The PDK used here is IHP SG13G2 with a modified .lib file: the timing, capacitance and power values were changed, while the .lef, .gds and wire RC files are unchanged. All results below are for the modified .lib, and differ from what the original PDK gives.

[src/rtl/matrix_uart_input_parser.sv]
// matrix_uart_input_parser
// Parses an ASCII byte stream from the UART receiver into a matrix. The stream
// holds whitespace/comma separated decimal tokens: row count, column count, then
// rows*cols elements in row-major order. Each element goes out on a one-cycle
// storage write strobe. Completion (done) or an abort (err + err_code) is
// reported to the top-level FSM.
//
// Ports:
//   clk, rst_n           clock, asynchronous active-low reset
//   start_req            arms the parser while idle (ignored while busy)
//   busy                 high from arm until done/err
//   rx_valid, rx_data    one-cycle received-byte strobe and byte
//   dim_valid            pulse once both dimensions are accepted
//   dim_row, dim_col     accepted dimensions
//   wr_en                element write strobe
//   wr_row, wr_col       0-based element indices
//   wr_data              element value
//   done                 pulse with the last element write
//   err, err_code        abort pulse: 00 timeout, 01 illegal char,
//                        10 dimension out of range, 11 element out of range
//
// Optional: define MATRIX_PARSER_TIMEOUT_EN to abort with code 00 after
// TIMEOUT_CYCLES clocks without a received byte while busy.
module matrix_uart_input_parser #(
  parameter int unsigned MAX_SIZE       = 5,
  parameter int unsigned DATA_WIDTH     = 8,
  parameter int unsigned MAX_VAL        = 9,
  parameter int unsigned TIMEOUT_CYCLES = 100000000
) (
  input  logic                  clk,
  input  logic                  rst_n,
  input  logic                  start_req,
  output logic                  busy,
  input  logic                  rx_valid,
  input  logic [7:0]            rx_data,
  output logic                  dim_valid,
  output logic [2:0]            dim_row,
  output logic [2:0]            dim_col,
  output logic                  wr_en,
  output logic [2:0]            wr_row,
  output logic [2:0]            wr_col,
  output logic [DATA_WIDTH-1:0] wr_data,
  output logic                  done,
  output logic                  err,
  output logic [1:0]            err_code
);

  typedef enum logic [1:0] {StIdle, StGetRows, StGetCols, StGetElem} state_e;

  localparam logic [1:0] ErrTimeout = 2'b00;
  localparam logic [1:0] ErrChar    = 2'b01;
  localparam logic [1:0] ErrDim     = 2'b10;
  localparam logic [1:0] ErrElem    = 2'b11;

  state_e                state_q, state_d;
  logic [7:0]            acc_q, acc_d;
  logic                  pend_q, pend_d, ovf_q, ovf_d;
  logic [2:0]            row_idx_q, row_idx_d, col_idx_q, col_idx_d;
  logic [2:0]            dim_row_q, dim_row_d, dim_col_q, dim_col_d;
  logic                  busy_q, busy_d, dim_valid_q, dim_valid_d;
  logic                  wr_en_q, wr_en_d, done_q, done_d, err_q, err_d;
  logic [2:0]            wr_row_q, wr_row_d, wr_col_q, wr_col_d;
  logic [DATA_WIDTH-1:0] wr_data_q, wr_data_d;
  logic [1:0]            err_code_q, err_code_d;

  logic        is_digit, is_sep;
  logic [11:0] acc_mac;
  logic        fail;
  logic [1:0]  fail_code;
  logic        dim_ok;

  assign is_digit = (rx_data >= 8'h30) && (rx_data <= 8'h39);
  assign is_sep   = rx_data inside {8'h20, 8'h09, 8'h0D, 8'h0A, 8'h2C};
  // Worst case 255*10+9 fits in 12 bits, so the overflow test is exact.
  assign acc_mac  = {4'b0, acc_q} * 12'd10 + {8'b0, rx_data[3:0]};
  assign dim_ok   = !ovf_q && (acc_q >= 8'd1) && (acc_q <= 8'(MAX_SIZE));

`ifdef MATRIX_PARSER_TIMEOUT_EN
  localparam int unsigned TmoW = $clog2(TIMEOUT_CYCLES + 1);
  logic [TmoW-1:0] tmo_q, tmo_d;

  always_comb begin
    tmo_d = '0;
    if (busy_q && !rx_valid) tmo_d = tmo_q + TmoW'(1);
  end

  always_ff @(posedge clk or negedge rst_n) begin
    if (!rst_n) tmo_q <= '0;
    else        tmo_q <= tmo_d;
  end
`else
  logic unused_timeout;
  assign unused_timeout = ^TIMEOUT_CYCLES;
`endif

  always_comb begin
    state_d     = state_q;
    acc_d       = acc_q;
    pend_d      = pend_q;
    ovf_d       = ovf_q;
    row_idx_d   = row_idx_q;
    col_idx_d   = col_idx_q;
    dim_row_d   = dim_row_q;
    dim_col_d   = dim_col_q;
    busy_d      = busy_q;
    dim_valid_d = 1'b0;
    wr_en_d     = 1'b0;
    wr_row_d    = wr_row_q;
    wr_col_d    = wr_col_q;
    wr_data_d   = wr_data_q;
    done_d      = 1'b0;
    err_d       = 1'b0;
    err_code_d  = 2'b00;
    fail        = 1'b0;
    fail_code   = ErrChar;

    if (state_q == StIdle) begin
      if (start_req) begin
        busy_d    = 1'b1;
        acc_d     = '0;
        pend_d    = 1'b0;
        ovf_d     = 1'b0;
        row_idx_d = '0;
        col_idx_d = '0;
        state_d   = StGetRows;
      end
    end else if (rx_valid) begin
      if (is_digit) begin
        acc_d  = acc_mac[7:0];
        pend_d = 1'b1;
        if (acc_mac > 12'd255) ovf_d = 1'b1;
      end else if (!is_sep) begin
        fail      = 1'b1;
        fail_code = ErrChar;
      end else if (pend_q) begin
        acc_d  = '0;
        pend_d = 1'b0;
        ovf_d  = 1'b0;
        unique case (state_q)
          StGetRows: begin
            if (dim_ok) begin
              dim_row_d = acc_q[2:0];
              state_d   = StGetCols;
            end else begin
              fail      = 1'b1;
              fail_code = ErrDim;
            end
          end
          StGetCols: begin
            if (dim_ok) begin
              dim_col_d   = acc_q[2:0];
              dim_valid_d = 1'b1;
              row_idx_d   = '0;
              col_idx_d   = '0;
              state_d     = StGetElem;
            end else begin
              fail      = 1'b1;
              fail_code = ErrDim;
            end
          end
          default: begin
            if (ovf_q || (acc_q > 8'(MAX_VAL))) begin
              fail      = 1'b1;
              fail_code = ErrElem;
            end else begin
              wr_en_d   = 1'b1;
              wr_row_d  = row_idx_q;
              wr_col_d  = col_idx_q;
              wr_data_d = DATA_WIDTH'(acc_q);
              if (col_idx_q == dim_col_q - 3'd1) begin
                col_idx_d = '0;
                if (row_idx_q == dim_row_q - 3'd1) begin
                  done_d  = 1'b1;
                  busy_d  = 1'b0;
                  state_d = StIdle;
                end else begin
                  row_idx_d = row_idx_q + 3'd1;
                end
              end else begin
                col_idx_d = col_idx_q + 3'd1;
              end
            end
          end
        endcase
      end
    end
`ifdef MATRIX_PARSER_TIMEOUT_EN
    else if (tmo_q == TmoW'(TIMEOUT_CYCLES - 1)) begin
      fail      = 1'b1;
      fail_code = ErrTimeout;
    end
`endif

    if (fail) begin
      err_d      = 1'b1;
      err_code_d = fail_code;
      busy_d     = 1'b0;
      state_d    = StIdle;
    end
  end

  always_ff @(posedge clk or negedge rst_n) begin
    if (!rst_n) begin
      state_q     <= StIdle;
      acc_q       <= '0;
      pend_q      <= 1'b0;
      ovf_q       <= 1'b0;
      row_idx_q   <= '0;
      col_idx_q   <= '0;
      dim_row_q   <= '0;
      dim_col_q   <= '0;
      busy_q      <= 1'b0;
      dim_valid_q <= 1'b0;
      wr_en_q     <= 1'b0;
      wr_row_q    <= '0;
      wr_col_q    <= '0;
      wr_data_q   <= '0;
      done_q      <= 1'b0;
      err_q       <= 1'b0;
      err_code_q  <= 2'b00;
    end else begin
      state_q     <= state_d;
      acc_q       <= acc_d;
      pend_q      <= pend_d;
      ovf_q       <= ovf_d;
      row_idx_q   <= row_idx_d;
      col_idx_q   <= col_idx_d;
      dim_row_q   <= dim_row_d;
      dim_col_q   <= dim_col_d;
      busy_q      <= busy_d;
      dim_valid_q <= dim_valid_d;
      wr_en_q     <= wr_en_d;
      wr_row_q    <= wr_row_d;
      wr_col_q    <= wr_col_d;
      wr_data_q   <= wr_data_d;
      done_q      <= done_d;
      err_q       <= err_d;
      err_code_q  <= err_code_d;
    end
  end

  assign busy      = busy_q;
  assign dim_valid = dim_valid_q;
  assign dim_row   = dim_row_q;
  assign dim_col   = dim_col_q;
  assign wr_en     = wr_en_q;
  assign wr_row    = wr_row_q;
  assign wr_col    = wr_col_q;
  assign wr_data   = wr_data_q;
  assign done      = done_q;
  assign err       = err_q;
  assign err_code  = err_code_q;

endmodule

[config.mk]
export PLATFORM = ihp-sg13g2
export DESIGN_NAME = matrix_uart_input_parser
export DESIGN_NICKNAME = d
export VERILOG_FILES = /design/src/rtl/matrix_uart_input_parser.sv
export SDC_FILE = /design/constraint.sdc
export NUM_CORES = 1
export LEC_CHECK = 0
export ABC_AREA = 0
export BUFFER_PORTS_ARGS = -buffer_cell sg13g2_buf_2
export CELL_PAD_IN_SITES_DETAIL_PLACEMENT = 0
export CELL_PAD_IN_SITES_GLOBAL_PLACEMENT = 2
export CORE_UTILIZATION = 35
export CTS_CLUSTER_DIAMETER = 40
export DETAILED_ROUTE_END_ITERATION = 8
export GPL_TIMING_DRIVEN = 0
export LIB_FILES = /design/modified/sg13g2_stdcell_typ_1p20V_25C.lib
export PLACE_DENSITY_LB_ADDON = 0.2
export SLEW_MARGIN = 0
export SYNTH_ARGS = -nofsm -noshare
export SYNTH_HDL_FRONTEND = slang
export SYNTH_SLANG_ARGS = --single-unit
[constraint.sdc]
create_clock -name clk -period 1.6 [get_ports clk]
set_input_delay 0 -clock clk [delete_from_list [all_inputs] [get_ports clk]]
set_output_delay 0 -clock clk [all_outputs]
set_load 0.02 [all_outputs]
[ihp-sg13g2_excerpts/config.mk]
# Some lines of ihp-sg13g2/config.mk
# A value set with ?= is a default, which the design's own settings replace.
export DONT_USE_CELLS += \
sg13g2_lgcp_1 \
sg13g2_sighold \
sg13g2_slgcp_1 \
sg13g2_dfrbp_2
export CORE_MARGIN ?= 17.5
export PLACE_DENSITY ?= 0.65
export MIN_ROUTING_LAYER    ?= Metal2
export MAX_ROUTING_LAYER    ?= Metal5
[ihp-sg13g2_excerpts/tech.lef]
# Some lines of ihp-sg13g2/lef/sg13g2_tech.lef
LAYER Metal2
  TYPE ROUTING ;
  DIRECTION VERTICAL ;
  PITCH 0.48 ;
  WIDTH 0.20 ;
END Metal2
LAYER Metal3
  TYPE ROUTING ;
  DIRECTION HORIZONTAL ;
  PITCH 0.42 ;
  WIDTH 0.20 ;
END Metal3
LAYER Metal4
  TYPE ROUTING ;
  DIRECTION VERTICAL ;
  PITCH 0.48 ;
  WIDTH 0.20 ;
END Metal4
LAYER Metal5
  TYPE ROUTING ;
  DIRECTION HORIZONTAL ;
  PITCH 0.42 ;
  WIDTH 0.20 ;
END Metal5
# Some lines of ihp-sg13g2/lef/sg13g2_stdcell.lef
SITE CoreSite
  CLASS CORE ;
  SIZE 0.48 BY 3.78 ;
END CoreSite
[ihp-sg13g2_excerpts/setRC.tcl]
# Some lines of ihp-sg13g2/setRC.tcl
# kohm/um and pF/um, for estimates until the routed wires are extracted.
set_layer_rc -layer Metal2 -resistance 2.53519E-03 -capacitance 1.69121E-04
set_layer_rc -layer Metal3 -resistance 1.54329E-03 -capacitance 1.82832E-04
set_layer_rc -layer Metal4 -resistance 6.31424E-04 -capacitance 1.66454E-04
set_layer_rc -layer Metal5 -resistance 6.84051E-04 -capacitance 8.57431E-05
set_wire_rc -signal -resistance 2.07259E-03 -capacitance 1.73072E-04
set_wire_rc -clock -resistance 2.48603E-03 -capacitance 1.44812E-04
[ihp-sg13g2_excerpts/modified/cells.lib]
/* Modified .lib (not the original IHP SG13G2 values) */
/* Excerpt of the modified library that the flow read. It holds, for a selection of cell families,
   the type with the most total area after synthesis of run 1. It also covers part of the worst
   setup path after layout of run 1. Some of that path's arcs have their delay table, with only the
   index points near the path's slews and loads. Where several tables fit an arc's edges, the
   slowest sets its delay; tables that set no delay on this path are left out. Further tables are
   examples, with their first few index points only. Everything else is left out. */
/* /design/modified/sg13g2_stdcell_typ_1p20V_25C.lib (modified) */
library (sg13g2_stdcell_typ_1p20V_25C) {
  delay_model : table_lookup;
  capacitive_load_unit (1,pf);
  leakage_power_unit : "1pW";
  time_unit : "1ns";
  voltage_unit : "1V";
  nom_voltage : 1.2;
  power_lut_template (POWER_7x7ds1) {
    variable_1 : input_transition_time;
    variable_2 : total_output_net_capacitance;
  }
  lu_table_template (TIMING_DELAY_7x7ds1) {
    variable_1 : input_net_transition;
    variable_2 : total_output_net_capacitance;
  }
  power_lut_template (passive_POWER_7x1ds1) {
    variable_1 : input_transition_time;
  }
  cell (sg13g2_a21oi_1) {
    area : 9.072;
    cell_leakage_power : 153.399;
    pin (Y) {
      direction : "output";
      function : "!((A1*A2)+B1)";
      timing () {
        related_pin : "A1";
        timing_sense : negative_unate;
        timing_type : combinational;
        cell_fall (TIMING_DELAY_7x7ds1) {
          index_1 ("0.0186, 0.0966");
          index_2 ("0.001, 0.0234");
          values ( \
            "0.0592308, 0.201416", \
            "0.102949, 0.264431" \
          );
        }
      }
    }
    pin (A1) {
      direction : "input";
      capacitance : 0.00373726;
    }
    pin (A2) {
      direction : "input";
      capacitance : 0.00378137;
    }
    pin (B1) {
      direction : "input";
      capacitance : 0.00356908;
    }
  }
  cell (sg13g2_a221oi_1) {
    area : 14.5152;
    pin (Y) {
      direction : "output";
      function : "!((A1*A2)+(B1*B2)+C1)";
      timing () {
        related_pin : "B1";
        timing_sense : negative_unate;
        timing_type : combinational;
        when : "(A1 * !A2 * B2 * !C1)";
        cell_fall (TIMING_DELAY_7x7ds1) {
          index_1 ("0.174, 0.3294");
          index_2 ("0.001, 0.0234");
          values ( \
            "0.145965, 0.33033", \
            "0.187906, 0.419589" \
          );
        }
      }
    }
    pin (A1) {
      direction : "input";
      capacitance : 0.00367852;
    }
    pin (A2) {
      direction : "input";
      capacitance : 0.00372306;
    }
    pin (B1) {
      direction : "input";
      capacitance : 0.00362642;
    }
    pin (B2) {
      direction : "input";
      capacitance : 0.00374553;
    }
    pin (C1) {
      direction : "input";
      capacitance : 0.00354132;
    }
  }
  cell (sg13g2_and2_1) {
    area : 9.072;
    cell_leakage_power : 209.167;
    pin (X) {
      direction : "output";
      function : "(A*B)";
      timing () {
        related_pin : "A";
        timing_sense : positive_unate;
        timing_type : combinational;
        cell_rise (TIMING_DELAY_7x7ds1) {
          index_1 ("0.0186, 0.0966");
          index_2 ("0.001, 0.0234, 0.039");
          values ( \
            "0.0815459, 0.166151, 0.219906", \
            "0.121139, 0.206941, 0.260603" \
          );
        }
      }
    }
    pin (A) {
      direction : "input";
      capacitance : 0.00310192;
    }
    pin (B) {
      direction : "input";
      capacitance : 0.00309407;
    }
  }
  cell (sg13g2_buf_1) {
    area : 7.2576;
    cell_leakage_power : 249.316;
    pin (X) {
      direction : "output";
      function : "A";
      timing () {
        related_pin : "A";
        timing_sense : positive_unate;
        timing_type : combinational;
        cell_rise (TIMING_DELAY_7x7ds1) {
          index_1 ("0.0186, 0.0966");
          index_2 ("0.001, 0.0234, 0.039");
          values ( \
            "0.0501979, 0.116468, 0.16048", \
            "0.083804, 0.15072, 0.194804" \
          );
        }
      }
    }
    pin (A) {
      direction : "input";
      capacitance : 0.00339508;
    }
  }
  cell (sg13g2_buf_2) {
    area : 9.072;
    pin (X) {
      direction : "output";
      function : "A";
      timing () {
        related_pin : "A";
        timing_sense : positive_unate;
        timing_type : combinational;
        cell_fall (TIMING_DELAY_7x7ds1) {
          index_1 ("0.0966, 0.174, 0.3294");
          index_2 ("0.001, 0.0468, 0.078");
          values ( \
            "0.098302, 0.16175, 0.197326", \
            "0.122394, 0.187766, 0.223496", \
            "0.156382, 0.22656, 0.262231" \
          );
        }
      }
    }
    pin (A) {
      direction : "input";
      capacitance : 0.00392889;
    }
  }
  cell (sg13g2_dfrbpq_1) {
    area : 48.9888;
    cell_leakage_power : 597.304;
    pin (Q) {
      direction : "output";
      function : "IQ";
      timing () {
        related_pin : "CLK";
        timing_sense : non_unate;
        timing_type : rising_edge;
        cell_rise (TIMING_DELAY_7x7ds1) {
          index_1 ("0.0186, 0.0966, 0.174");
          index_2 ("0.001, 0.0234");
          values ( \
            "0.135991, 0.192754", \
            "0.168678, 0.225941", \
            "0.19101, 0.248168" \
          );
        }
      }
    }
    pin (CLK) {
      direction : "input";
      capacitance : 0.00379446;
      internal_power () {
        rise_power (passive_POWER_7x1ds1) {
          index_1 ("0.0186, 0.0966, 0.174");
          values ( \
            "0.0178958, 0.01727, 0.0173128" \
          );
        }
      }
    }
    pin (D) {
      direction : "input";
      capacitance : 0.00194488;
    }
    pin (RESET_B) {
      direction : "input";
      capacitance : 0.00696872;
    }
    ff (IQ,IQN) {
      clear : "RESET_B'";
      clocked_on : "CLK";
      next_state : "D";
    }
  }
  cell (sg13g2_inv_1) {
    area : 5.4432;
    cell_leakage_power : 112.146;
    pin (Y) {
      direction : "output";
      function : "!(A)";
      timing () {
        related_pin : "A";
        timing_sense : negative_unate;
        timing_type : combinational;
        cell_rise (TIMING_DELAY_7x7ds1) {
          index_1 ("0.0186, 0.0966");
          index_2 ("0.001, 0.0234, 0.039");
          values ( \
            "0.0187139, 0.0772562, 0.116605", \
            "0.0362484, 0.115915, 0.156831" \
          );
        }
      }
    }
    pin (A) {
      direction : "input";
      capacitance : 0.00326889;
    }
  }
  cell (sg13g2_mux2_1) {
    area : 18.144;
    cell_leakage_power : 339.948;
    pin (X) {
      direction : "output";
      function : "(!S*A0)+(S*A1)";
      timing () {
        related_pin : "A0";
        timing_sense : positive_unate;
        timing_type : combinational;
        cell_rise (TIMING_DELAY_7x7ds1) {
          index_1 ("0.0186, 0.0966");
          index_2 ("0.001, 0.0234");
          values ( \
            "0.0847611, 0.160528", \
            "0.122863, 0.198986" \
          );
        }
      }
      internal_power () {
        related_pin : "S";
        rise_power (POWER_7x7ds1) {
          index_1 ("0.0186, 0.0966");
          index_2 ("0.001, 0.0234, 0.039");
          values ( \
            "0.00825986, 0.00860621, 0.00863123", \
            "0.00817674, 0.00850552, 0.00855867" \
          );
        }
      }
    }
    pin (A0) {
      direction : "input";
      capacitance : 0.00350349;
    }
    pin (A1) {
      direction : "input";
      capacitance : 0.00363461;
    }
    pin (S) {
      direction : "input";
      capacitance : 0.00636339;
    }
  }
  cell (sg13g2_nand3_1) {
    area : 9.072;
    cell_leakage_power : 143.855;
    pin (Y) {
      direction : "output";
      function : "!(A*B*C)";
      timing () {
        related_pin : "A";
        timing_sense : negative_unate;
        timing_type : combinational;
        cell_rise (TIMING_DELAY_7x7ds1) {
          index_1 ("0.0186, 0.0966, 0.174");
          index_2 ("0.001, 0.0234");
          values ( \
            "0.0233129, 0.0813424", \
            "0.0448577, 0.120455", \
            "0.0555487, 0.151536" \
          );
        }
      }
      internal_power () {
        related_pin : "C";
        rise_power (POWER_7x7ds1) {
          index_1 ("0.0186, 0.0966");
          index_2 ("0.001, 0.0234, 0.039");
          values ( \
            "0.00305016, 0.00306562, 0.00301424", \
            "0.00277482, 0.00292725, 0.00291973" \
          );
        }
      }
    }
    pin (A) {
      direction : "input";
      capacitance : 0.00423326;
    }
    pin (B) {
      direction : "input";
      capacitance : 0.00442395;
    }
    pin (C) {
      direction : "input";
      capacitance : 0.00437938;
    }
  }
  cell (sg13g2_nor2_1) {
    area : 7.2576;
    cell_leakage_power : 200.675;
    pin (Y) {
      direction : "output";
      function : "!(A+B)";
      timing () {
        related_pin : "A";
        timing_sense : negative_unate;
        timing_type : combinational;
        cell_rise (TIMING_DELAY_7x7ds1) {
          index_1 ("0.0186, 0.0966");
          index_2 ("0.001, 0.0234");
          values ( \
            "0.0570491, 0.235167", \
            "0.0892304, 0.277494" \
          );
        }
      }
    }
    pin (A) {
      direction : "input";
      capacitance : 0.00328393;
    }
    pin (B) {
      direction : "input";
      capacitance : 0.00315258;
    }
  }
  cell (sg13g2_o21ai_1) {
    area : 9.072;
    cell_leakage_power : 258.346;
    pin (Y) {
      direction : "output";
      function : "!((A1+A2)*B1)";
      timing () {
        related_pin : "A2";
        timing_sense : negative_unate;
        timing_type : combinational;
        cell_rise (TIMING_DELAY_7x7ds1) {
          index_1 ("0.0186, 0.0966");
          index_2 ("0.001, 0.0234");
          values ( \
            "0.0859712, 0.318055", \
            "0.129209, 0.370428" \
          );
        }
      }
    }
    pin (A1) {
      direction : "input";
      capacitance : 0.00407958;
    }
    pin (A2) {
      direction : "input";
      capacitance : 0.00404213;
    }
    pin (B1) {
      direction : "input";
      capacitance : 0.00388365;
    }
  }
  cell (sg13g2_or2_1) {
    area : 9.072;
    cell_leakage_power : 247.024;
    pin (X) {
      direction : "output";
      function : "(A+B)";
      timing () {
        related_pin : "A";
        timing_sense : positive_unate;
        timing_type : combinational;
        cell_rise (TIMING_DELAY_7x7ds1) {
          index_1 ("0.0186, 0.0966");
          index_2 ("0.001, 0.0234");
          values ( \
            "0.0698947, 0.151703", \
            "0.115978, 0.198435" \
          );
        }
      }
    }
    pin (A) {
      direction : "input";
      capacitance : 0.00320937;
    }
    pin (B) {
      direction : "input";
      capacitance : 0.00298626;
    }
  }
  cell (sg13g2_xnor2_1) {
    area : 14.5152;
    cell_leakage_power : 259.04;
    pin (Y) {
      direction : "output";
      function : "!(A^B)";
      timing () {
        related_pin : "A";
        timing_sense : positive_unate;
        timing_type : combinational;
        when : "B";
        cell_fall (TIMING_DELAY_7x7ds1) {
          index_1 ("0.0186, 0.0966");
          index_2 ("0.001, 0.0234");
          values ( \
            "0.08116, 0.191463", \
            "0.121677, 0.232211" \
          );
        }
      }
    }
    pin (A) {
      direction : "input";
      capacitance : 0.00584666;
    }
    pin (B) {
      direction : "input";
      capacitance : 0.00529184;
    }
  }
}
# results with the modified .lib
# After elaboration in Yosys (flattened, before gate mapping)
# Index checks and enable logic that the tools add are counted.
# classes
add_sub_neg	5
mul	1
div_mod_pow	0
n_lt_le_gt_ge	6
eq_ne	23
shifts	0
n_mux	101
n_bitwise	4
n_reduce_logical	31
# op_table
cell	n
$mux 1	54
$mux 3	17
$mux 8	6
$mux 2	21
$eq 8x4->1 const B	3
$reduce_bool 3->1	8
$reduce_and 7->1	3
$reduce_and 10->1	2
$eq 8x6->1 const B	2
$reduce_bool 5->1	3
$add 12x4->12	1
$gt 12x8->1 const B	1
$pmux 3 s2	2
$mul 8x3->11 const B	1
$ne 3x1->1 const B	3
$ne 3x3->1 const B	3
$reduce_and 9->1	1
$ge 8x1->1 const B	1
$ge 8x6->1 const B	1
$gt 8x4->1 const B	1
$le 8x3->1 const B	1
$le 8x6->1 const B	1
$ne 4x4->1 const B	2
$reduce_and 8->1	1
20 further kinds	32
# totals
regBits	45
latch_bits	0
ramBits	0
mem_bits_ro	0
in_bits	12
output_inout_bits	27
word_cells	188
n_memories	0

# Logic depth before layout (Yosys ltp)
# Gate-level depths: netlist of run 1.
# depth
ltp_word	12
ltp_mapped	9
depth_no_buf	6

# Worst setup path after synthesis of run 1
# No wires, ideal clock.
# synth_timing
kind	register to register
from	register dim_col_q[0], in the netlist dim_col[0]
to	register row_idx_q[1]
setup_ns	0.110
arrival_ns	1.617
t_required_ns	1.490
setup_slack_ns	-0.127
stages_incl_launch_ff	7
period_less_slack_ns	1.727
path_cell_list	dfrbpq_1 nor2b_2 mux2_1 nand3_1 a221oi_1 a21o_1 nand3_1
# synth_between
elab_chain_cells	4
# synth_rtl
element	line_no	text
start, declared	59	logic [2:0] dim_row_q, dim_row_d, dim_col_q, dim_col_d;
start signal, assigned	229	dim_col_q <= dim_col_d;
$sub 3x1->3	170	if (col_idx_q == dim_col_q - 3'd1) begin
$eq 3x3->1	170	
$reduce_bool 3->1 (no line)	--	
$reduce_and 10->1 (no line)	--	
end signal, assigned	226	row_idx_q <= row_idx_d;
end, declared	58	logic [2:0] row_idx_q, row_idx_d, col_idx_q, col_idx_d;
# Every way passes these cells.
# A chain may end at the register's enable or synchronous reset.

# Worst setup path in the final report of run 1
# layout_timing
from	register acc_q[2]
to	register acc_q[7]
# layout_between
elab_chain_cells	5
# layout_rtl
element	line_no	text
start, declared	56	logic [7:0] acc_q, acc_d;
start signal, assigned	205	acc_q <= '0;
start signal, assigned	223	acc_q <= acc_d;
$mul 8x3->11	75	assign acc_mac = {4'b0, acc_q} * 12'd10 + {8'b0, rx_data[3:0]};
$add 12x4->12	75	
$mux 8	128	if (is_digit) begin
$mux 8	127	end else if (rx_valid) begin
$mux 8	117	if (state_q == StIdle) begin
# Every way passes these cells. The select of a mux whose other input is x is not followed.

# Use of the excerpt's cells after synthesis of run 1
# synth_cell_usage
lib_cell	n	total_area_um2
dfrbpq_1	45	2204.5
mux2_1	20	362.9
nand3_1	21	190.5
xnor2_1	13	188.7
a21oi_1	18	163.3
and2_1	17	154.2
o21ai_1	17	154.2
a221oi_1	9	130.6
nor2_1	16	116.1
inv_1	16	87.1
buf_1	11	79.8
or2_1	6	54.4
buf_2	5	45.4
types not in the excerpt (20)	106	1142.8
all cells	320	5074.6

# Worst setup path after layout of run 1, arc by arc
# With extracted wires. A load is pins plus wire; the timer also models wire resistance, so a delay can differ from the table's value at that load.
# layout_launch
kind	register to register
launch_clk_at_ns	0.2704
# layout_arcs
lib_cell	arc	edge_in_out	wire_delay_in_ns	in_slew_ns	load_pF	cell_delay_ns
dfrbpq_1	CLK -> Q	rise -> rise	0.0000	0.0599	0.0082	0.1717
buf_1	A -> X	rise -> rise	0.0000	0.0378	0.0312	0.1466
buf_4	A -> X	rise -> rise	0.0003	0.1343	0.0591	0.1767
a21oi_1	A1 -> Y	rise -> fall	0.0019	0.0768	0.0053	0.1222
a221oi_1	A1 -> Y	fall -> rise	0.0000	0.0882	0.0111	0.3347
a221oi_1	B1 -> Y	rise -> fall	0.0001	0.3096	0.0060	0.2331
buf_2	A -> X	fall -> fall	0.0001	0.1860	0.0191	0.1509
xnor2_1	A -> Y	fall -> fall	0.0002	0.0464	0.0043	0.1116
o21ai_1	A2 -> Y	fall -> rise	0.0000	0.0647	0.0021	0.1236
# layout_path_end
arrival_ns	1.8443
t_required_ns	1.7528
setup_slack_ns	-0.0915

# results with the modified .lib
==> results of run 1 <==
## flip-flops by register name, indices dropped and copies added, names as in the netlist
register and cells:
err_code 2, wr_en 1, row_idx_q 3, dim_valid 1, wr_row 3, ovf_q 1
err 1, acc_q 8, dim_col 3, busy 1, wr_data 8, done 1
col_idx_q 3, dim_row 3, state_q 2, wr_col 3, pend_q 1
## kinds of logic after synthesis
group                     count (synthesis)
AOI/OAI and AO/OA                        62
xor gates and xnor gates                 19
buffers and inverters                    33
DFF                                      45
muxes                                    21
and+or+nand+nor                         140
## metal layers
layer | up-vias | routed length [um] | track usage, %
Metal3 | 33 | 5548 | 11.40
Metal4 | 0 | 148 | 0
Metal5 | - | 0 | 0
Metal2 | 1262 | 6612 | 17.39
Metal1 | 1466 | - | -
## repair_timing
action	4_1_cts	5_1_grt
pin swaps	34	35
endpoints found under the hold margin	1	0
setup endpoints to repair	39	36
resized for setup	48	26
setup buffers	40	25
hold buffers	1	0
## stage by stage
| step | cell area [sq um] | power [W] | instances | hold slack [ns] | utilization (%) |
|---|---|---|---|---|---|
| 2_1_floorplan | 5093 | 0.003345 | 320 | 0.08440 | - |
| 3_3_place_gp | 5438 | 0.003554 | 358 | 0.2271 | 38.67 |
| 3_5_place_dp | 5626 | 0.003605 | 384 | 0.2263 | 40.01 |
| 4_1_cts | 6349 | 0.004352 | 441 | 0.04329 | 45.15 |
| 5_1_grt | 6692 | 0.004630 | 465 | 0.04380 | 47.59 |
| 6_report | 6692 | 0.004446 | 465 | 0.04300 | 47.59 |
## path summary, 6_finish.rpt
kind | startpoint | end | slack [ns] | cells after the start
max reg2reg | acc_q[2]$_DFFE_PN0P_ | acc_q[7]$_DFFE_PN0P_ | -0.09 | 8
max in group asynchronous | rst_n | busy$_DFFE_PN0P_ | 0.82 | 4
min | rst_n | wr_en$_DFF_PN0_ | 0.04 | 2
min in group clk | start_req | pend_q$_DFFE_PN0P_ | 0.11 | 5
min reg2reg | wr_data[5]$_DFFE_PN0P_ | wr_data[5]$_DFFE_PN0P_ | 0.27 | 1
max | acc_q[2]$_DFFE_PN0P_ | acc_q[7]$_DFFE_PN0P_ | -0.09 | 8
## final cells by class
| class | instances | share of cell area, % |
|---|---|---|
| Buffer | 17 | 2.684 |
| Clock buffer | 12 | 2.359 |
| Clock inverter | 4 | 0.3254 |
| Inverter | 16 | 1.302 |
| Multi-Input combinational cell | 242 | 41.05 |
| Sequential cell | 45 | 33.19 |
| Timing Repair Buffer | 129 | 19.09 |
## cell usage after synthesis (9+ instances only)
cell type	instances	share of area, %
nand3_1	21	3.8
nand2_1	22	3.1
nand4_1	14	3.0
nor2_1	16	2.3
buf_1	11	1.6
a21oi_1	18	3.2
xnor2_1	13	3.7
o21ai_1	17	3.0
a21o_1	12	3.0
mux2_1	20	7.2
a221oi_1	9	2.6
inv_1	16	1.7
dfrbpq_1	45	43
nor2b_1	11	2.0
and2_1	17	3.0
## power by group through the flow
| stage | Clock [W] | Combinational (W) | Sequential [W] |
|---|---|---|---|
| final | 0.000608 | 0.00115 | 0.00269 |
| after global routing | 0.000679 | 0.00126 | 0.00269 |
| after CTS | 0.000629 | 0.00103 | 0.00269 |
| after detailed placement | 0 | 0.000879 | 0.00273 |
| after global placement | 0 | 0.000814 | 0.00274 |
| after floorplan | 0 | 0.000608 | 0.00274 |
## critical path, cell delays in order (launching register included)
cell and delay (ns):
dfrbpq_1 0.17, buf_1 0.15, buf_4 0.18, a21oi_1 0.12
a221oi_1 0.33, a221oi_1 0.23, buf_2 0.15, xnor2_1 0.11
o21ai_1 0.12
## cells in the final DEF (no fill, tap or decap), types with 5 or more instances in the layout
cell type	instances
buf_1	68
a21oi_1	13
mux2_1	20
and2_1	16
o21ai_1	17
a221oi_1	9
buf_8	8
xor2_1	6
a22oi_1	6
xnor2_1	13
nand2_1	20
nor2_1	13
nor2b_1	10
dfrbpq_1	36
nand4_1	14
or2_1	6
inv_1	20
nand3_1	21
buf_4	20
a21oi_2	5
a21o_1	12
dfrbpq_2	9
buf_2	59
==> impl_metrics.json, run 1 <==
{
  "min_path_type": "input pin to asynchronous set/reset pin",
  "dieArea_sq_um": 24150,
  "grt_pass1_wl_mm": 18.97,
  "pre_cts_ws_ns": -0.7110,
  "coreArea_sq_um": 14060,
  "synthDistinctLibCells": 33,
  "first_pass_iters": 4,
  "multiInputGateArea_sq_um": 2747,
  "initial_core_util_pct": 36.09,
  "end_kind": "flop",
  "ys_warn_count": 1,
  "area_growth_pct": 31.86,
  "max_freq_mhz": 591.2,
  "layout-drive-gt1-share_pct": 26.67,
  "syn-num-nets": 332,
  "path_class": "flop to flop",
  "comb_power_share_pct": 25.8,
  "via_count": 2761,
  "worst_clock_skew_ns": 0.01106,
  "fillers": 877,
  "overflow": 0,
  "regArea_sq_um": 2221,
  "rows": 31,
  "die_w_um": 155.4,
  "p_clk_share_pct": 13.7,
  "n_antenna_cell": 0,
  "synthesis.instances": 320,
  "fin_setup_tns_ns": -0.4224,
  "ant_nets": 0,
  "cap_violations": 0,
  "synth_compound_area_share_pct": 13.12,
  "wire_per_inst_um": 26.47,
  "vdd_ir_drop_max_v": 0.009411,
  "clockBufferDepth": 2,
  "cts_max_level": 3,
  "p_switching_w": 0.001047,
  "seqPwrFrac_pct": 60.5,
  "hold_viol": 0,
  "drt_iter0_markers": 179,
  "gp_congestion": 0.5128,
  "max_slew_margin_pct": 77.08,
  "synth_seq_area_share_pct": 43.44,
  "dp_hpwl_mm": 8.774,
  "slew_violations": 0,
  "drt_wl_total_mm": 12.31,
  "numCtsBuffers": 9,
  "drv_fanout": 0,
  "nWellTaps": 0,
  "route.detailed.drc": 0,
  "syn_area_sq_um": 5075,
  "fin_crit_sh_pct": 105.7,
  "clock_sinks": 45,
  "numPortBuffers": 38,
  "cp.required_ns": 1.75,
  "worst_pin_slew_ns": 0.5746,
  "rsz0062_at_grt": "yes",
  "cts-root-buf": "buf_4",
  "p_int_w": 0.003398,
  "post-route-min-period_ns": 1.692,
  "synth.mux.area_fraction_pct": 7.544,
  "cellLeakagePower_nw": 908.9,
  "violations": "negative setup slack",
  "synth-xor-area-share_pct": 5.435,
  "cp.arrival_ns": 1.84,
  "power.density_nw_per_um2": 664.4,
  "antenna_found_initial": 0,
  "cts_tree": "done",
  "finalSetupViolCount": 9,
  "synthSimpleGateAreaFrac_pct": 25.99,
  "avgSynthCellArea_sq_um": 15.86,
  "grt_pass1_vias": 2832,
  "grt_max_degree": 9,
  "layout_setup_ws_ns": -0.09154,
  "worstSkewPairLatency_ns": 0.27,
  "synth_comb_area_leader": "simple AND/OR/NAND/NOR gates",
  "viasPerCell": 5.938,
  "grt_usage_pct": 7.033,
  "switching_share_pct": 23.54,
  "die_y_um": 155.4,
  "status": "finished with violations",
  "fin_nets": 472,
  "start_kind": "flop",
  "io_pins": 39,
  "ys_ff_latch": 45,
  "path_clk_slew_ns": 0.06,
  "crit_path_max_fanout": 8,
  "synth_flop_cell": "dfrbpq_1"
}
Power figures use the tool's default switching activity.
==> run 2: changes to the inputs <==
==> constraint.sdc (replaced) <==
create_clock -name clk -period 1.6 [get_ports clk]
set_input_delay 0.08 -clock clk [delete_from_list [all_inputs] [get_ports clk]]
set_output_delay 0.08 -clock clk [all_outputs]
set_load 0.02 [all_outputs]
# results with the modified .lib
==> run 2 against run 1 <==
Net effect:
- the run still ends with negative setup slack unresolved
- clock skew increased by 0.0026 ns
- total power is 0.60% lower
- design area fell by 1.0%
- non-clock buffer count is 6 lower
- core utilization shrank 0.48 points
- cell count fell by 1.3%
- setup slack lost 0.019 ns
- via count about the same
- highest routed layer unchanged
==> impl_metrics.json, run 2 (synthesis gave the netlist of run 1 again) <==
{
  "status": "finished with violations",
  "rows": 31,
  "slew_violations": 0,
  "initial_core_util_pct": 36.09,
  "die_y_um": 155.4,
  "max_freq_mhz": 584.7,
  "grt_pass1_wl_mm": 18.85,
  "rsz0062_at_grt": "yes",
  "r2r_start": "acc_q[2]$_DFFE_PN0P_",
  "finalSetupViolCount": 9,
  "gp_congestion": 0.5128,
  "cts_tree": "done",
  "cellLeakagePower_nw": 916.4,
  "worst_path_dominant_cell_family": "compound AO/OA/AOI/OAI gates",
  "grt_pass1_vias": 2822,
  "cp_num_cells": 9,
  "hold_viol": 0,
  "numPortBuffers": 38,
  "worst_clock_skew_ns": 0.01363,
  "ant_nets": 0,
  "drv_fanout": 0,
  "end_kind": "flop",
  "coreArea_sq_um": 14060,
  "ctsHoldBuffers": 0,
  "vdd_ir_drop_max_v": 0.009411,
  "layout_setup_ws_ns": -0.1102,
  "path_class": "flop to flop",
  "drt_wl_total_mm": 12.22,
  "cp.required_ns": 1.77,
  "antenna_found_initial": 0,
  "cts_max_level": 3,
  "final_cell_mix": "buf_1, buf_2, dfrbpq_1",
  "crit_chain": "buf_2, buf_8, o21ai_1, and3_2, buf_1, nand3_1, a221oi_1, a21oi_2, a21o_1",
  "fin_nets": 466,
  "setup.worst_path.start": "acc_q[2]$_DFFE_PN0P_",
  "final_common_cell": "buf_1",
  "min_path_cells": 3,
  "dieArea_sq_um": 24150,
  "worst_pin_slew_ns": 0.3558,
  "final_util_pct": 47.11,
  "cpPeakStageDelay_ns": 0.29,
  "fin_crit_sh_pct": 106.9,
  "viasPerCell": 6.017,
  "wire_per_inst_um": 26.62,
  "fin_setup_tns_ns": -0.7401,
  "wl_metal2_mm": 6.460,
  "nWellTaps": 0,
  "die_w_um": 155.4,
  "violations": "negative setup slack",
  "dp_hpwl_mm": 8.774,
  "max_slew_margin_pct": 85.81,
  "io_pins": 39,
  "grt_max_degree": 9,
  "r2r_cells": 9,
  "routed-wl-metal3_mm": 5.602,
  "reg2reg_slack_ns": -0.11,
  "power.density_nw_per_um2": 667.0,
  "path_clk_slew_ns": 0.06,
  "final_cell_count_no_fill": 459,
  "crit_path_max_fanout": 6,
  "worst-path-buf-inv": 3,
  "clock_sinks": 45,
  "fillers": 874,
  "min_path_type": "input pin to flop",
  "dpl_cell_area_sq_um": 5626,
  "via_count": 2762,
  "grt_usage_pct": 6.979,
  "drt_iter0_markers": 142,
  "worstSkewPairLatency_ns": 0.28,
  "numCtsBuffers": 9,
  "min_from": "rx_data[0]",
  "cts-root-buf": "buf_4",
  "dp.cells": 384,
  "post-route-min-period_ns": 1.710,
  "first_pass_iters": 4,
  "overflow": 0,
  "cap_violations": 0,
  "layout-drive-gt1-share_pct": 26.58,
  "start_kind": "flop",
  "dr_wl_metal4_um": 157,
  "cp.arrival_ns": 1.88,
  "final_area_sq_um": 6624,
  "route.detailed.drc": 0,
  "area_growth_pct": 30.53,
  "clockBufferDepth": 2,
  "n_antenna_cell": 0,
  "cp_slowest_cell": "and3_2"
}
[run 2: cell types whose count changed in the layout (fill, tap and decap cells not counted), sizes merged]
| cell | delta |
|---|---|
| buf | -5 |
| dlygate4sd3 | -1 |
[run 2: timing repair]
item,in CTS,in global routing
pin swaps,24,34
resized for setup,48,27
endpoints found under the setup margin,40,37
setup buffers,35,25
endpoints found under the hold margin,0,0
[run 2: layer usage]
layer / track usage, % / part of all wire, %
Metal2: 17.28 / 53
Metal3: 11.29 / 46
Metal4: 0 / 1.3
Metal5: 0 / 0
[run 2: where the power goes]
| part | switching, W | internal [W] |
|---|---|---|
| combinational | 0.000633 | 0.000485 |
| clock | 0.000352 | 0.000260 |
| sequential | 0.0000589 | 0.00263 |
[run 2: final cells by class]
type	instances	area (sq um)	area share (%)
Multi-Input combinational cell	242	2771	41.82
Sequential cell	45	2215	33.44
Timing Repair Buffer	123	1196	18.05
Buffer	17	176.0	2.657
Clock buffer	12	157.9	2.383
Inverter	16	87.09	1.315
Clock inverter	4	21.77	0.3287
[run 2: metrics by stage]
stage	total power [W]	hold slack (ns)	setup slack, ns
floorplan	0.003345	0.1644	-0.04291
global placement	0.003554	0.2591	-0.3418
detailed placement	0.003605	0.2614	-0.7910
CTS	0.004321	0.05054	-0.09869
global route	0.004600	0.05899	-0.2143
finish	0.004419	0.06376	-0.1102
[run 2: path summary, 6_finish.rpt]
check                                         end
min in group asynchronous         wr_en$_DFF_PN0_
min reg2reg                wr_data[5]$_DFFE_PN0P_
max                              busy$_DFFE_PN0P_
max reg2reg                      busy$_DFFE_PN0P_
min                          acc_q[0]$_DFFE_PN0P_
max in group asynchronous        busy$_DFFE_PN0P_
[run 2: worst reg2reg max path, stage by stage (launching register included)]
cell and delay [ns]:
dfrbpq_1 0.17, buf_2 0.09, buf_8 0.09, o21ai_1 0.25, and3_2 0.29, buf_1 0.10, nand3_1 0.08, a221oi_1 0.21
a21oi_2 0.13, a21o_1 0.21
==> run 3: changes to the inputs <==
==> constraint.sdc (replaced) <==
create_clock -name clk -period 1.45 [get_ports clk]
set_input_delay 0.0725 -clock clk [delete_from_list [all_inputs] [get_ports clk]]
set_output_delay 0.0725 -clock clk [all_outputs]
set_load 0.02 [all_outputs]
# results with the modified .lib
==> run 3 against run 2 <==
Net effect:
- the run still ends with negative setup slack unresolved
- maximum frequency rose by 4.7%
- clock-buffer cell count did not move
- critical path depth fell by 1
- register-to-register slack got worse by 0.07 ns
- critical endpoint is now acc_q[5]$_DFFE_PN0P_
==> impl_metrics.json, run 3 (synthesis gave the netlist of run 1 again) <==
{
  "r2r_end": "acc_q[5]$_DFFE_PN0P_",
  "post-route-min-period_ns": 1.634,
  "die_y_um": 155.4,
  "worst_pin_slew_ns": 0.3286,
  "cts_tree": "done",
  "initial_core_util_pct": 36.09,
  "max_freq_mhz": 611.9,
  "drv_fanout": 0,
  "crit_path_max_fanout": 8,
  "worst_clock_skew_ns": 0.01051,
  "gp_congestion": 0.5166,
  "nWellTaps": 0,
  "power.density_nw_per_um2": 724.1,
  "r2r_start": "acc_q[2]$_DFFE_PN0P_",
  "crit_chain": "buf_2, buf_8, nand2b_1, a21o_1, nand3_1, a221oi_1, a21o_1, nand3_1",
  "end_kind": "flop",
  "fin_crit_sh_pct": 112.7,
  "r2r_cells": 8,
  "final_common_cell": "buf_1",
  "final_cell_count_no_fill": 462,
  "fin_nets": 469,
  "max_slew_margin_pct": 86.89,
  "vdd_ir_drop_max_v": 0.01031,
  "numPortBuffers": 38,
  "dieArea_sq_um": 24150,
  "via_count": 2782,
  "route.detailed.drc": 0,
  "status": "finished with violations",
  "fin_setup_tns_ns": -2.379,
  "metal3_usage_pct": 11.02,
  "cp.required_ns": 1.61,
  "first_pass_iters": 4,
  "path_class": "flop to flop",
  "dp.cells": 384,
  "clock_sinks": 45,
  "numCtsBuffers": 9,
  "cts_max_level": 3,
  "min_path_type": "input pin to flop",
  "worstSkewPairLatency_ns": 0.27,
  "viasPerCell": 6.022,
  "cp.arrival_ns": 1.80,
  "clockBufferDepth": 2,
  "rows": 31,
  "min_path_cells": 3,
  "final_util_pct": 48.55,
  "n_antenna_cell": 0,
  "layout_setup_ws_ns": -0.1841,
  "rsz0062_at_grt": "yes",
  "layout-drive-gt1-share_pct": 31.17,
  "grt_max_degree": 9,
  "reg2reg_slack_ns": -0.18,
  "final_cell_mix": "buf_1, buf_2, dfrbpq_1",
  "min_from": "rx_data[0]",
  "cp_slowest_cell": "a221oi_1",
  "wire_per_inst_um": 26.06,
  "overflow": 0,
  "antenna_found_initial": 0,
  "cap_violations": 0,
  "grt_usage_pct": 6.813,
  "hold_viol": 0,
  "cts-root-buf": "buf_4",
  "hold_end": "acc_q[0]$_DFFE_PN0P_",
  "metal4_usage_pct": 0.09461,
  "cpPeakStageDelay_ns": 0.35,
  "dp_hpwl_mm": 8.597,
  "area_growth_pct": 34.54,
  "drt_wl_total_mm": 12.04,
  "io_pins": 39,
  "power_w": 0.004944,
  "grt_pass1_vias": 2828,
  "cellLeakagePower_nw": 905.5,
  "coreArea_sq_um": 14060,
  "top_usage_layer": "Metal2",
  "pre_cts_ws_ns": -0.7063,
  "use_metal2_pct": 16.78,
  "violations": "negative setup slack",
  "start_kind": "flop",
  "grt_pass1_wl_mm": 18.46,
  "ant_nets": 0,
  "path_clk_slew_ns": 0.06,
  "die_w_um": 155.4,
  "drt_iter0_markers": 141,
  "slew_violations": 0,
  "finalSetupViolCount": 21
}
[run 3: cell count changes in the layout (fill, tap and decap cells not counted), moves of 3 or more]
| cell | delta |
|---|---|
| nor2b_1 | -3 |
| dfrbpq_2 | +7 |
| buf_1 | -5 |
| dfrbpq_1 | -7 |
| buf_2 | +3 |
| buf_16 | +3 |
| nor2b_2 | +3 |
[run 3: metrics by stage]
stage	hold WS [ns]	instance area, sq um
global placement	0.2590	5499
CTS	0.04214	6383
floorplan	0.1569	5155
finish	0.05743	6828
detailed placement	0.2605	5688
global route	0.05542	6828
[run 3: layer usage]
| metal | wire length [um] | vias to the layer above |
|---|---|---|
| Metal1 | - | 1448 |
| Metal4 | 314 | 0 |
| Metal3 | 5500 | 61 |
| Metal2 | 6227 | 1273 |
| Metal5 | 0 | - |
[run 3: repair_timing]
| item | CTS | global route |
|---|---|---|
| gates resized for setup | 58 | 31 |
| pin swaps | 38 | 41 |
| setup endpoints to repair | 42 | 40 |
| hold buffers | 0 | 0 |
| setup buffers | 36 | 28 |
| hold endpoints to repair | 0 | 0 |
[run 3: worst max-delay path, delay by kind of cell (launching register included)]
family / cells / cell delay (ns)
AOI/OAI and AO/OA: 3 / 0.86
buffers and inverters: 2 / 0.21
DFF: 1 / 0.17
and+or+nand+nor: 3 / 0.28
[run 3: worst max path at each step]
| stage | from | endpoint |
|---|---|---|
| 4_1_cts | acc_q[1]$_DFFE_PN0P_ | acc_q[7]$_DFFE_PN0P_ |
| 3_5_place_dp | rx_data[2] | acc_q[1]$_DFFE_PN0P_ |
| 5_1_grt | acc_q[1]$_DFFE_PN0P_ | acc_q[5]$_DFFE_PN0P_ |
| 3_3_place_gp | col_idx_q[0]$_DFFE_PN0P_ | row_idx_q[1]$_DFFE_PN0P_ |
| 2_1_floorplan | dim_col[2]$_DFFE_PN0P_ | row_idx_q[1]$_DFFE_PN0P_ |
| 6_report | acc_q[2]$_DFFE_PN0P_ | acc_q[5]$_DFFE_PN0P_ |
[run 3: power by group]
| part | switching, W | internal [W] |
|---|---|---|
| Sequential | 0.0000612 | 0.00291 |
| Clock | 0.000372 | 0.000287 |
| Combinational | 0.000721 | 0.000591 |
[run 3: area by class of cell]
type	count	area, sq um
multi-input combinational	242	2792
sequential	45	2228
buffer	17	221.4
clock buffer	12	157.9
inverter	16	90.72
fill	861	7234
timing repair buffer	126	1315
clock inverter	4	21.77
